[src/rtl/mem_bus_ctrl.sv]
// mem_bus_ctrl: memory-bus controller between the CPU memory command outputs
// and a 256x16 synchronous RAM plus memory-mapped switches and LEDs.
// Hides the RAM's one-cycle registered read latency behind mem_ready/rd_valid.
// Optional feature macro: MEM_BUS_ERR_EN adds the bus_err pulse output.
module mem_bus_ctrl #(
  parameter int unsigned DATA_W = 16,
  parameter int unsigned ADDR_W = 9,
  parameter int unsigned RAM_AW = 8,
  parameter logic [ADDR_W-1:0] LED_ADDR = 9'h100,
  parameter logic [ADDR_W-1:0] SW_ADDR  = 9'h140
) (
  input  logic              clk,
  input  logic              reset,
  input  logic [1:0]        mem_cmd,
  input  logic [ADDR_W-1:0] mem_addr,
  input  logic [DATA_W-1:0] write_data,
  output logic              mem_ready,
  output logic [DATA_W-1:0] read_data,
  output logic              rd_valid,
  output logic [RAM_AW-1:0] ram_addr,
  output logic              ram_write,
  output logic [DATA_W-1:0] ram_din,
  input  logic [DATA_W-1:0] ram_dout,
  input  logic [7:0]        SW,
  output logic [7:0]        LEDR
`ifdef MEM_BUS_ERR_EN
  ,
  output logic              bus_err
`endif
);

  typedef enum logic [1:0] {
    MNONE  = 2'b00,
    MREAD  = 2'b01,
    MWRITE = 2'b10,
    MILL   = 2'b11
  } cmd_e;

  typedef enum logic {
    IDLE,
    RD_WAIT
  } state_e;

  state_e state, state_next;

  cmd_e cmd;
  logic is_ram, is_led, is_sw;
  logic acc_read, acc_write;
  logic led_write, io_read;
  logic err_access;

  // Address decode and command qualification.
  always_comb begin
    cmd      = cmd_e'(mem_cmd);
    is_ram   = (mem_addr[ADDR_W-1] == 1'b0);
    is_led   = (mem_addr == LED_ADDR);
    is_sw    = (mem_addr == SW_ADDR);
    ram_addr = mem_addr[RAM_AW-1:0];
    ram_din  = write_data;
  end

  // State register.
  always_ff @(posedge clk) begin
    if (reset) begin
      state <= IDLE;
    end else begin
      state <= state_next;
    end
  end

  // Next-state logic plus handshake and RAM write strobe.
  always_comb begin
    state_next = state;
    mem_ready  = 1'b0;
    acc_read   = 1'b0;
    acc_write  = 1'b0;
    ram_write  = 1'b0;
    led_write  = 1'b0;
    io_read    = 1'b0;
    err_access = 1'b0;
    unique case (state)
      IDLE: begin
        mem_ready = !reset;
        acc_read  = mem_ready && (cmd == MREAD);
        acc_write = mem_ready && (cmd == MWRITE);
        ram_write = acc_write && is_ram;
        led_write = acc_write && is_led;
        io_read   = acc_read && !is_ram;
        // Unmapped accesses, SW writes, LED reads and illegal commands.
        err_access = (mem_ready && (cmd == MILL))
                   || (acc_write && !is_ram && !is_led)
                   || (acc_read && !is_ram && !is_sw);
        if (acc_read && is_ram) begin
          state_next = RD_WAIT;
        end
      end
      RD_WAIT: begin
        state_next = IDLE;
      end
      default: begin
        state_next = IDLE;
      end
    endcase
  end

  // Read result, valid pulse and LED register.
  always_ff @(posedge clk) begin
    if (reset) begin
      read_data <= '0;
      rd_valid  <= 1'b0;
      LEDR      <= '0;
    end else begin
      rd_valid <= 1'b0;
      if (state == RD_WAIT) begin
        read_data <= ram_dout;
        rd_valid  <= 1'b1;
      end else begin
        if (led_write) begin
          LEDR <= write_data[7:0];
        end
        if (io_read) begin
          rd_valid  <= 1'b1;
          read_data <= is_sw ? {{(DATA_W-8){1'b0}}, SW} : '0;
        end
      end
    end
  end

`ifdef MEM_BUS_ERR_EN
  // One-cycle error pulse following each faulty accepted access.
  always_ff @(posedge clk) begin
    if (reset) begin
      bus_err <= 1'b0;
    end else begin
      bus_err <= err_access;
    end
  end
`else
  logic unused_err;
  always_comb unused_err = err_access;
`endif

endmodule

[config.mk]
export PLATFORM = asap7
export DESIGN_NAME = mem_bus_ctrl
export DESIGN_NICKNAME = d
export VERILOG_FILES = /design/src/rtl/mem_bus_ctrl.sv
export SDC_FILE = /design/constraint.sdc
export NUM_CORES = 1
export LEC_CHECK = 0
export BUFFER_PORTS_ARGS = -buffer_cell BUFx2_ASAP7_75t_R
export CORE_MARGIN = 1.2
export CORE_UTILIZATION = 44
export CORNER = BC
export CTS_CLUSTER_DIAMETER = 5
export DETAILED_ROUTE_END_ITERATION = 8
export PLACE_DENSITY = 0.8
export SLEW_MARGIN = 20
export SYNTH_ARGS = -nofsm -noshare
export SYNTH_HDL_FRONTEND = slang
export SYNTH_SLANG_ARGS = --single-unit
export TNS_END_PERCENT = 5
[constraint.sdc]
# times in ps, capacitances in fF
create_clock -name clk -period 190 [get_ports clk]
set_input_delay 9.5 -clock clk [delete_from_list [all_inputs] [get_ports clk]]
set_output_delay 9.5 -clock clk [all_outputs]
set_load 5 [all_outputs]
==> impl_metrics.py, run 1 <==
metrics = {
    "setup_path": {
        "rr_endpoint": "read_data[7]$_SDFFE_PP0P_",
        "crit_family": "buffers and inverters",
        "crit_buf_inv": 2,
        "r2r_setup_slack_ps": 27,
        "reg2reg_depth": 5,
        "crit_path_top_delay_cell": "DFFHQNx1",
        "critPathCaptureType": "output pin",
        "crit_fanout": 10,
        "arrival_ps": 173,
        "slowest_delay_ps": 46,
        "reg2reg_from": "state$_SDFF_PP0_",
        "critPathLaunchType": "register",
        "path_class": "reg2out",
        "cp.required_ps": 181,
        "crit_path_cell_trace": "BUFx3 > AND2x2 > AND4x1 > BUFx2",
    },
    "timing": {
        "fin_crit_ps": 182,
        "setup_viol": 0,
        "rsz0062_at_grt": "no",
        "min_period_over_period_pct": 95.9,
        "clock.fmax_mhz": 5490,
        "final.setup.tns_ps": 0,
        "maxSlewViolCount": 0,
        "slew_headroom_pct": 75.3,
        "fin_skew_ps": 3.13,
        "final_hold_viol_count": 0,
        "max_slew.worst_pin.slew_ps": 79.0,
    },
    "clock_network": {
        "htreeDepth": 1,
        "clk_latency_ps": 37,
        "numCtsBuffers": 3,
        "max-clock-path-buffers": 2,
        "cts.sinks": 26,
        "cts_tree": "built",
        "cts.clk_slew.worst_paths_ps": 32,
        "postCtsSetupBuffers": 0,
        "cts_resized": 0,
        "clockRootBuffer": "BUFx2",
        "cts-hold-fix-buffers": 44,
    },
    "floorplanning": {
        "initial_core_util_pct": 47.4,
        "io_pins": 104,
        "fp.dieH_um": 9.29,
        "rows": 24,
        "dieArea_um2": 86.3,
        "placeableCoreArea_um2": 44.1,
        "die_w_um": 9.29,
    },
    "yosys": {
        "synth_top_area_cell": "DFFHQNx1",
        "yosysWarnings": 1,
        "yosys-top-cells-area": "DFFHQNx1, BUFx2, OAI21x1, AOI221x1, INVx1",
        "yosysTopAreaCellShare_pct": 36.3,
        "syn-instance-count": 173,
        "syn_avg_cell_area_um2": 0.121,
        "syn_area_um2": 20.9,
        "syn-num-nets": 226,
        "yosysSeqAreaShare_pct": 36.3,
        "ys_ff_latch": 26,
        "ys_types": 20,
    },
    "drt": {
        "vias": 1870,
        "ant_nets": 0,
        "routedWlPerCell_um": 1.58,
        "drt-initial-drc-count": 58,
        "via_per_inst": 5.68,
        "drc": 0,
        "wirelength_um": 520,
        "drt_pass1_iterations": 4,
    },
    "global_routing": {
        "grt.total_usage_pct": 7.49,
        "grt_pass1_wl_um": 837,
        "grt_max_degree": 17,
        "grt_overflow": 0,
        "grt_pass1_vias": 1857,
    },
    "worst_hold_path": {
        "whs_endpoint": "state$_SDFF_PP0_",
        "holdPathStages": 4,
        "min_from": "mem_addr[8]",
        "holdCritPathClass": "in2reg",
    },
    "power": {
        "p_per_area_mw_per_mm2": 14200,
        "p_leak_nw": 17.2,
        "peakVddDrop_v": 0.00367,
    },
    "placed_design": {
        "postPlaceCellArea_um2": 26.2,
        "dpl.hpwl_um": 392,
        "port_buffers": 87,
        "gp_congestion": 0.503,
    },
    "layout": {
        "n_fill_cell": 231,
        "fin_util_pct": 67.5,
        "layout.nets": 335,
        "antenna_cells": 0,
        "area_growth_pct": 42.6,
        "drive_above_1_share_pct": 54.1,
        "finish.instance_area_um2": 29.8,
        "layout_common_cells": "BUFx2, INVx1, DFFHQNx1",
        "layout.cells.most_common": "BUFx2",
    },
    "flow_run": {
        "drv_cap": 0,
    },
    "status": {
        "outcome": "finished, final reports clean",
    },
}
[metrics by stage]
step                      setup WS, ps  power (mW)  cells  hold slack, ps
after floorplan                   9.86       0.290    173            9.63
after global placement            31.3       0.314    281            19.1
after detailed placement          29.6       0.314    281            19.1
after CTS                         7.95       0.424    329           0.668
after global routing              1.32       0.436    329           0.312
final                             7.75       0.423    329           0.660
[state kept, by name, indices dropped and copies added, names as in the netlist]
name / flops
LEDR: 8
rd_valid: 1
read_data: 16
state: 1
[synthesized netlist by cell type (all sizes together)]
master	count
OA211	8
INV	38
OR2	1
BUF	33
AND3	1
DFFHQN	26
OR5	3
OAI21	16
AOI221	8
AND2	1
OR3	16
NOR2	1
AND4	2
NAND2	9
AOI21	9
OR4	1
[power by group]
group | total [mW] | switching (mW) | internal, mW | leakage, nW
Clock | 0.0971 | 0.0628 | 0.0343 | 0.217
Sequential | 0.216 | 0.00354 | 0.213 | 4.27
Combinational | 0.110 | 0.0585 | 0.0510 | 12.7
Total | 0.423 | 0.125 | 0.298 | 17.2
[cell type report]
type	count	area (µm²)	area share [%]
inverter	38	1.68	5.63
clock buffer	4	0.335	1.13
tap	48	1.40	4.70
timing repair buffer	137	10.1	33.8
multi-input combinational	76	8.70	29.2
sequential	26	7.58	25.5
[kinds of logic (layout without fill, tap and decap cells)]
family	count (synthesis)	count (layout)	share of synthesized area, %
AOI/OAI and AO/OA	41	41	26.3
DFF	26	26	36.3
and+or+nand+nor	35	35	15.4
buffers and inverters	71	179	22.0
[worst max path at each step]
| stage | startpoint | end | slack (ps) | depth (start not counted) |
|---|---|---|---|---|
| 2_1_floorplan | state$_SDFF_PP0_ | LEDR[0]$_SDFFE_PP0P_ | 10 | 5 |
| 3_3_place_gp | mem_addr[1] | LEDR[4]$_SDFFE_PP0P_ | 31 | 6 |
| 3_5_place_dp | mem_addr[1] | LEDR[6]$_SDFFE_PP0P_ | 30 | 6 |
| 4_1_cts | state$_SDFF_PP0_ | ram_write | 8 | 4 |
| 5_1_grt | state$_SDFF_PP0_ | ram_write | 1 | 4 |
| 6_report | state$_SDFF_PP0_ | ram_write | 8 | 4 |
[worst reg2reg max path, stage delays in order (launching register included)]
cell,delay [ps]
DFFHQNx1,46
INVx2,11
OR5x1,59
OAI21x1,17
AOI221x1,15
BUFx2,19
[per-layer routing]
metal | track usage (%) | vias to the layer above | wire length [µm]
M7 | 0 | - | 0
M6 | 0.151 | 0 | 0
M5 | 3.87 | 4 | 39
M4 | 4.01 | 51 | 65
M3 | 14.1 | 141 | 235
M2 | 14.7 | 914 | 178
M1 | - | 760 | -
(Power assumes the default switching activity.)
==> inputs of run 2 (changes only) <==
--- a/config.mk
+++ b/config.mk
@@ -6,10 +6,11 @@
 export NUM_CORES = 1
 export LEC_CHECK = 0
 export BUFFER_PORTS_ARGS = -buffer_cell BUFx2_ASAP7_75t_R
-export CORE_MARGIN = 1.2
+export CORE_MARGIN = 1
 export CORE_UTILIZATION = 44
 export CORNER = BC
 export CTS_CLUSTER_DIAMETER = 5
+export CTS_CLUSTER_SIZE = 25
 export DETAILED_ROUTE_END_ITERATION = 8
 export PLACE_DENSITY = 0.8
 export SLEW_MARGIN = 20
==> impl_metrics.py, run 2 (same netlist as run 1, synthesis figures left out) <==
metrics = {
    "floorplanning": {
        "dieArea_um2": 79.0,
        "initial_core_util_pct": 45.1,
        "rows": 25,
        "placeableCoreArea_um2": 46.3,
        "die_w_um": 8.89,
        "io_pins": 104,
        "fp.dieH_um": 8.89,
    },
    "timing": {
        "rsz0062_at_grt": "no",
        "setup_viol": 0,
        "slew_headroom_pct": 75.1,
        "min_period_over_period_pct": 95.4,
        "final_hold_viol_count": 0,
        "fin_crit_ps": 181,
        "clock.fmax_mhz": 5520,
        "maxSlewViolCount": 0,
        "fin_skew_ps": 2.22,
        "final.setup.tns_ps": 0,
        "max_slew.worst_pin.slew_ps": 79.7,
    },
    "layout": {
        "area_growth_pct": 42.3,
        "seq_area_um2": 7.58,
        "multi_input_area_um2": 8.70,
        "largest_register_ffs": 16,
        "regMostFlops": "read_data",
        "layout.nets": 335,
        "antenna_cells": 0,
        "n_fill_cell": 269,
        "layout.cells.most_common": "BUFx2",
        "drive_above_1_share_pct": 53.9,
        "layout_common_cells": "BUFx2, INVx1, DFFHQNx1",
        "fin_util_pct": 64.2,
        "top_regs": "read_data x16, LEDR x8",
    },
    "clock_network": {
        "htreeDepth": 1,
        "cts_tree": "built",
        "clockRootBuffer": "BUFx2",
        "cts.sinks": 26,
        "max-clock-path-buffers": 2,
        "cts.clk_slew.worst_paths_ps": 30,
        "numCtsBuffers": 3,
        "postCtsSetupBuffers": 0,
        "clk_latency_ps": 36,
    },
    "setup_path": {
        "crit_path_top_delay_cell": "DFFHQNx1",
        "critPathCaptureType": "output pin",
        "reg2reg_depth": 5,
        "critPathLaunchType": "register",
        "crit_path_cell_trace": "BUFx3 > AND2x2 > AND4x1 > BUFx2",
        "crit_fanout": 10,
        "crit_family": "buffers and inverters",
        "cp_num_cells": 4,
        "crit_buf_inv": 2,
        "cp.required_ps": 181,
        "rr_endpoint": "read_data[2]$_SDFFE_PP0P_",
        "reg2reg_from": "state$_SDFF_PP0_",
        "crit_start": "state$_SDFF_PP0_",
        "r2r_setup_slack_ps": 29,
        "slowest_delay_ps": 45,
        "path_class": "reg2out",
        "arrival_ps": 172,
    },
    "power": {
        "p_per_area_mw_per_mm2": 13700,
        "p_leak_nw": 17.1,
        "peakVddDrop_v": 0.00304,
    },
    "drt": {
        "ant_nets": 0,
        "vias": 1805,
        "via_per_inst": 5.47,
        "drt-initial-drc-count": 18,
        "drt_pass1_iterations": 2,
        "drc": 0,
        "routedWlPerCell_um": 1.47,
        "wirelength_um": 486,
    },
    "placed_design": {
        "gp_congestion": 0.531,
        "dpl.hpwl_um": 363,
        "port_buffers": 87,
    },
    "global_routing": {
        "grt.total_usage_pct": 7.75,
        "grt_overflow": 0,
        "grt_max_degree": 17,
        "grt_pass1_vias": 1894,
        "grt_pass1_wl_um": 789,
    },
    "worst_hold_path": {
        "whs_endpoint": "state$_SDFF_PP0_",
        "holdCritPathClass": "in2reg",
        "holdPathStages": 4,
        "min_from": "mem_addr[8]",
    },
    "status": {
        "outcome": "finished, final reports clean",
    },
    "flow_run": {
        "drv_cap": 0,
    },
}
-- run 2: cell count changes in the layout (fill, tap and decap cells not counted) --
cell,before,now
BUFx4f,1,0
-- run 2: final cells by class --
| cell class | instances | share of cell area, % |
|---|---|---|
| multi-input cells | 76 | 29.3 |
| repair buffers | 137 | 33.9 |
| flip-flops and latches | 26 | 25.5 |
| clock buffers | 3 | 0.736 |
| inverters | 38 | 5.64 |
| well taps | 50 | 4.91 |
-- run 2: tightest hold or removal path: stages --
cell,delay [ps]
BUFx2,11
INVx1,8
AND4x1,12
BUFx2,12
-- run 2: power breakdown --
group / internal (mW) / leakage [nW] / switching (mW) / total (mW)
logic: 0.0510 / 12.7 / 0.0582 / 0.109
clock network: 0.0218 / 0.130 / 0.0595 / 0.0813
registers: 0.213 / 4.27 / 0.00359 / 0.216
total: 0.285 / 17.1 / 0.121 / 0.407
-- run 2: worst max-delay path by stage --
stage | end | slack [ps]
final | ram_write | 9
after global routing | ram_write | 4
after CTS | ram_write | 8
after detailed placement | LEDR[0]$_SDFFE_PP0P_ | 28
after global placement | LEDR[2]$_SDFFE_PP0P_ | 31
after floorplan | LEDR[0]$_SDFFE_PP0P_ | 10
-- run 2: repair_timing --
item / 4_1_cts / 5_1_grt
hold buffers: 44 / 0
endpoints found under the setup margin: 0 / 0
resized for setup: 0 / 0
hold endpoints to repair: 26 / 0
-- run 2: metrics by stage --
stage	cell area [µm²]	total power, mW	setup slack [ps]	cells	hold slack [ps]
3_5_place_dp	26.3	0.314	28.5	283	19.1
2_1_floorplan	20.9	0.290	9.86	173	9.63
5_1_grt	29.7	0.419	3.76	330	0.403
3_3_place_gp	26.3	0.314	30.8	283	19.1
6_report	29.7	0.407	8.82	330	1.60
4_1_cts	29.7	0.408	8.45	330	0.912
-- run 2: layer usage --
| metal | vias up | wire [µm] | global-route usage [%] |
|---|---|---|---|
| M6 | 0 | 0 | 0.256 |
| M3 | 123 | 217 | 15.1 |
| M1 | 759 | - | - |
| M4 | 48 | 65 | 4.65 |
| M2 | 869 | 167 | 14.5 |
| M7 | - | 0 | 0 |
| M5 | 6 | 35 | 3.54 |
==> inputs of run 3 (changes only) <==
--- a/config.mk
+++ b/config.mk
@@ -5,14 +5,15 @@
 export SDC_FILE = /design/constraint.sdc
 export NUM_CORES = 1
 export LEC_CHECK = 0
+export ABC_AREA = 1
 export BUFFER_PORTS_ARGS = -buffer_cell BUFx2_ASAP7_75t_R
 export CORE_MARGIN = 1
-export CORE_UTILIZATION = 44
+export CORE_UTILIZATION = 47
 export CORNER = BC
 export CTS_CLUSTER_DIAMETER = 5
 export CTS_CLUSTER_SIZE = 25
 export DETAILED_ROUTE_END_ITERATION = 8
-export PLACE_DENSITY = 0.8
+export PLACE_DENSITY = 0.81
 export SLEW_MARGIN = 20
 export SYNTH_ARGS = -nofsm -noshare
 export SYNTH_HDL_FRONTEND = slang
==> impl_metrics.py, run 3 <==
metrics = {
    "yosys": {
        "syn_area_um2": 24.5,
        "yosysSeqAreaShare_pct": 30.9,
        "yosysWarnings": 1,
        "syn_avg_cell_area_um2": 0.120,
        "syn-num-nets": 257,
        "ys_ff_latch": 26,
        "postSynth.asyncResetShare_pct": 0,
        "synthTopCellsByCount": "INVx1, BUFx2, DFFHQNx1, NAND2x1, AND2x2",
        "yosysMostFrequentCell": "INVx1",
        "yosys-top-cells-area": "DFFHQNx1, NAND2x1, AND2x2, AOI21x1, BUFx2",
        "synth_top_area_cell": "DFFHQNx1",
        "yosysTopAreaCellShare_pct": 30.9,
        "ys_types": 19,
        "syn-instance-count": 204,
        "synth_flop_cell": "DFFHQNx1",
    },
    "status": {
        "outcome": "finished, final reports clean",
    },
    "setup_path": {
        "crit_path_top_delay_cell": "DFFHQNx2",
        "reg2reg_from": "state$_SDFF_PP0_",
        "rr_endpoint": "read_data[10]$_SDFFE_PP0P_",
        "r2r_setup_slack_ps": 11,
        "crit_path_cell_trace": "INVx3 > BUFx3 > NOR2x1 > BUFx2",
        "reg2reg_depth": 7,
        "critPathLaunchType": "register",
        "critPathCaptureType": "output pin",
        "slowest_delay_ps": 55,
        "arrival_ps": 171,
        "path_class": "reg2out",
        "crit_fanout": 17,
        "cp.required_ps": 181,
    },
    "placed_design": {
        "postPlaceCellArea_um2": 30.0,
        "dpl.hpwl_um": 389,
        "gp_congestion": 0.510,
        "port_buffers": 87,
    },
    "timing": {
        "slew_headroom_pct": 80.2,
        "clock.fmax_mhz": 5550,
        "setup_viol": 0,
        "final.setup.tns_ps": 0,
        "rsz0062_at_grt": "no",
        "fin_crit_ps": 180,
        "holdWs_ps": 0.772,
        "fin_skew_ps": 2.47,
        "min_period_over_period_pct": 94.9,
        "maxSlewViolCount": 0,
        "final_hold_viol_count": 0,
        "max_slew.worst_pin.slew_ps": 63.4,
    },
    "clock_network": {
        "cts.sinks": 26,
        "numCtsBuffers": 3,
        "htreeDepth": 1,
        "clockRootBuffer": "BUFx2",
        "cts_tree": "built",
        "cts.clk_slew.worst_paths_ps": 34,
        "max-clock-path-buffers": 2,
        "clk_latency_ps": 37,
    },
    "layout": {
        "n_fill_cell": 271,
        "layout.nets": 385,
        "layout.cells.most_common": "BUFx2",
        "layout_common_cells": "BUFx2, INVx1, DFFHQNx1",
        "largest_register_ffs": 16,
        "finish.instance_area_um2": 34.9,
        "area_growth_pct": 42.4,
        "antenna_cells": 0,
        "regMostFlops": "read_data",
        "drive_above_1_share_pct": 60.4,
        "fin_util_pct": 69.3,
        "top_regs": "read_data x16, LEDR x8",
    },
    "power": {
        "p_leak_nw": 22.5,
        "p_per_area_mw_per_mm2": 12700,
        "power.total_mw": 0.444,
        "peakVddDrop_v": 0.00391,
    },
    "global_routing": {
        "grt_pass1_wl_um": 876,
        "grt.total_usage_pct": 7.89,
        "grt_overflow": 0,
        "grt_pass1_vias": 2128,
        "grt_max_degree": 18,
    },
    "drt": {
        "via_per_inst": 5.19,
        "ant_nets": 0,
        "routedWlPerCell_um": 1.38,
        "drt-initial-drc-count": 18,
        "drt_pass1_iterations": 3,
        "wirelength_um": 529,
        "vias": 1988,
        "drc": 0,
    },
    "floorplanning": {
        "placeableCoreArea_um2": 50.4,
        "fp.dieH_um": 9.23,
        "die_w_um": 9.23,
        "initial_core_util_pct": 48.7,
        "dieArea_um2": 85.1,
        "io_pins": 104,
        "rows": 26,
    },
    "worst_hold_path": {
        "holdCritPathClass": "in2reg",
        "whs_endpoint": "read_data[5]$_SDFFE_PP0P_",
        "min_from": "SW[5]",
        "holdPathStages": 4,
    },
    "flow_run": {
        "drv_cap": 0,
    },
}
## run 3: where the power goes
part / switching (mW) / internal [mW] / leakage, nW / total (mW)
clock network: 0.0669 / 0.0250 / 0.179 / 0.0919
registers: 0.00173 / 0.212 / 4.32 / 0.214
logic: 0.0740 / 0.0643 / 18.0 / 0.138
total: 0.143 / 0.302 / 22.5 / 0.444
## run 3: worst max path at each step
stage / startpoint / cells past startpoint / to
global placement: state$_SDFF_PP0_ / 5 / read_data[3]$_SDFFE_PP0P_
finish: state$_SDFF_PP0_ / 4 / mem_ready
floorplan: state$_SDFF_PP0_ / 7 / LEDR[2]$_SDFFE_PP0P_
global route: state$_SDFF_PP0_ / 4 / mem_ready
CTS: state$_SDFF_PP0_ / 4 / mem_ready
detailed placement: state$_SDFF_PP0_ / 5 / read_data[3]$_SDFFE_PP0P_
## run 3: kinds of logic after synthesis
kind of cell,share of synthesized area [%]
compound gates,15.7
buf+inv,17.8
flops,30.9
simple gates,35.6
## run 3: area by class of cell
cell class / instances / area [µm²] / area share, %
Tap cell: 52 / 1.52 / 4.34
Clock inverter: 1 / 0.0729 / 0.209
Timing Repair Buffer: 155 / 11.5 / 32.8
Multi-Input combinational cell: 114 / 12.6 / 36.0
Sequential cell: 26 / 7.60 / 21.7
Inverter: 32 / 1.49 / 4.26
Clock buffer: 3 / 0.219 / 0.626
## run 3: routing by layer
layer,wire (µm),GRT usage [%],vias to the layer above
M3,256,16.3,113
M6,0,0,0
M5,54,4.97,0
M4,49,3.76,75
M1,-,-,849
M7,0,0,-
M2,168,13.6,951
## run 3: timing repair
action	in CTS	in global routing
hold endpoints to repair	25	1
setup buffers	0	2
hold buffers	59	1
setup endpoints to repair	0	1
resized for setup	0	1
## run 3: worst max-delay path: cells and delay by family, from the launching register on
kind	cells	cell delay [ps]
buffers and inverters	3	60
and+or+nand+nor	1	13
DFF	1	55
## run 3: stage by stage
stage | cells | setup slack [ps]
floorplan | 204 | 32.0
global route | 383 | 2.86
CTS | 380 | 3.63
finish | 383 | 9.71
detailed placement | 317 | 22.9
global placement | 317 | 25.2
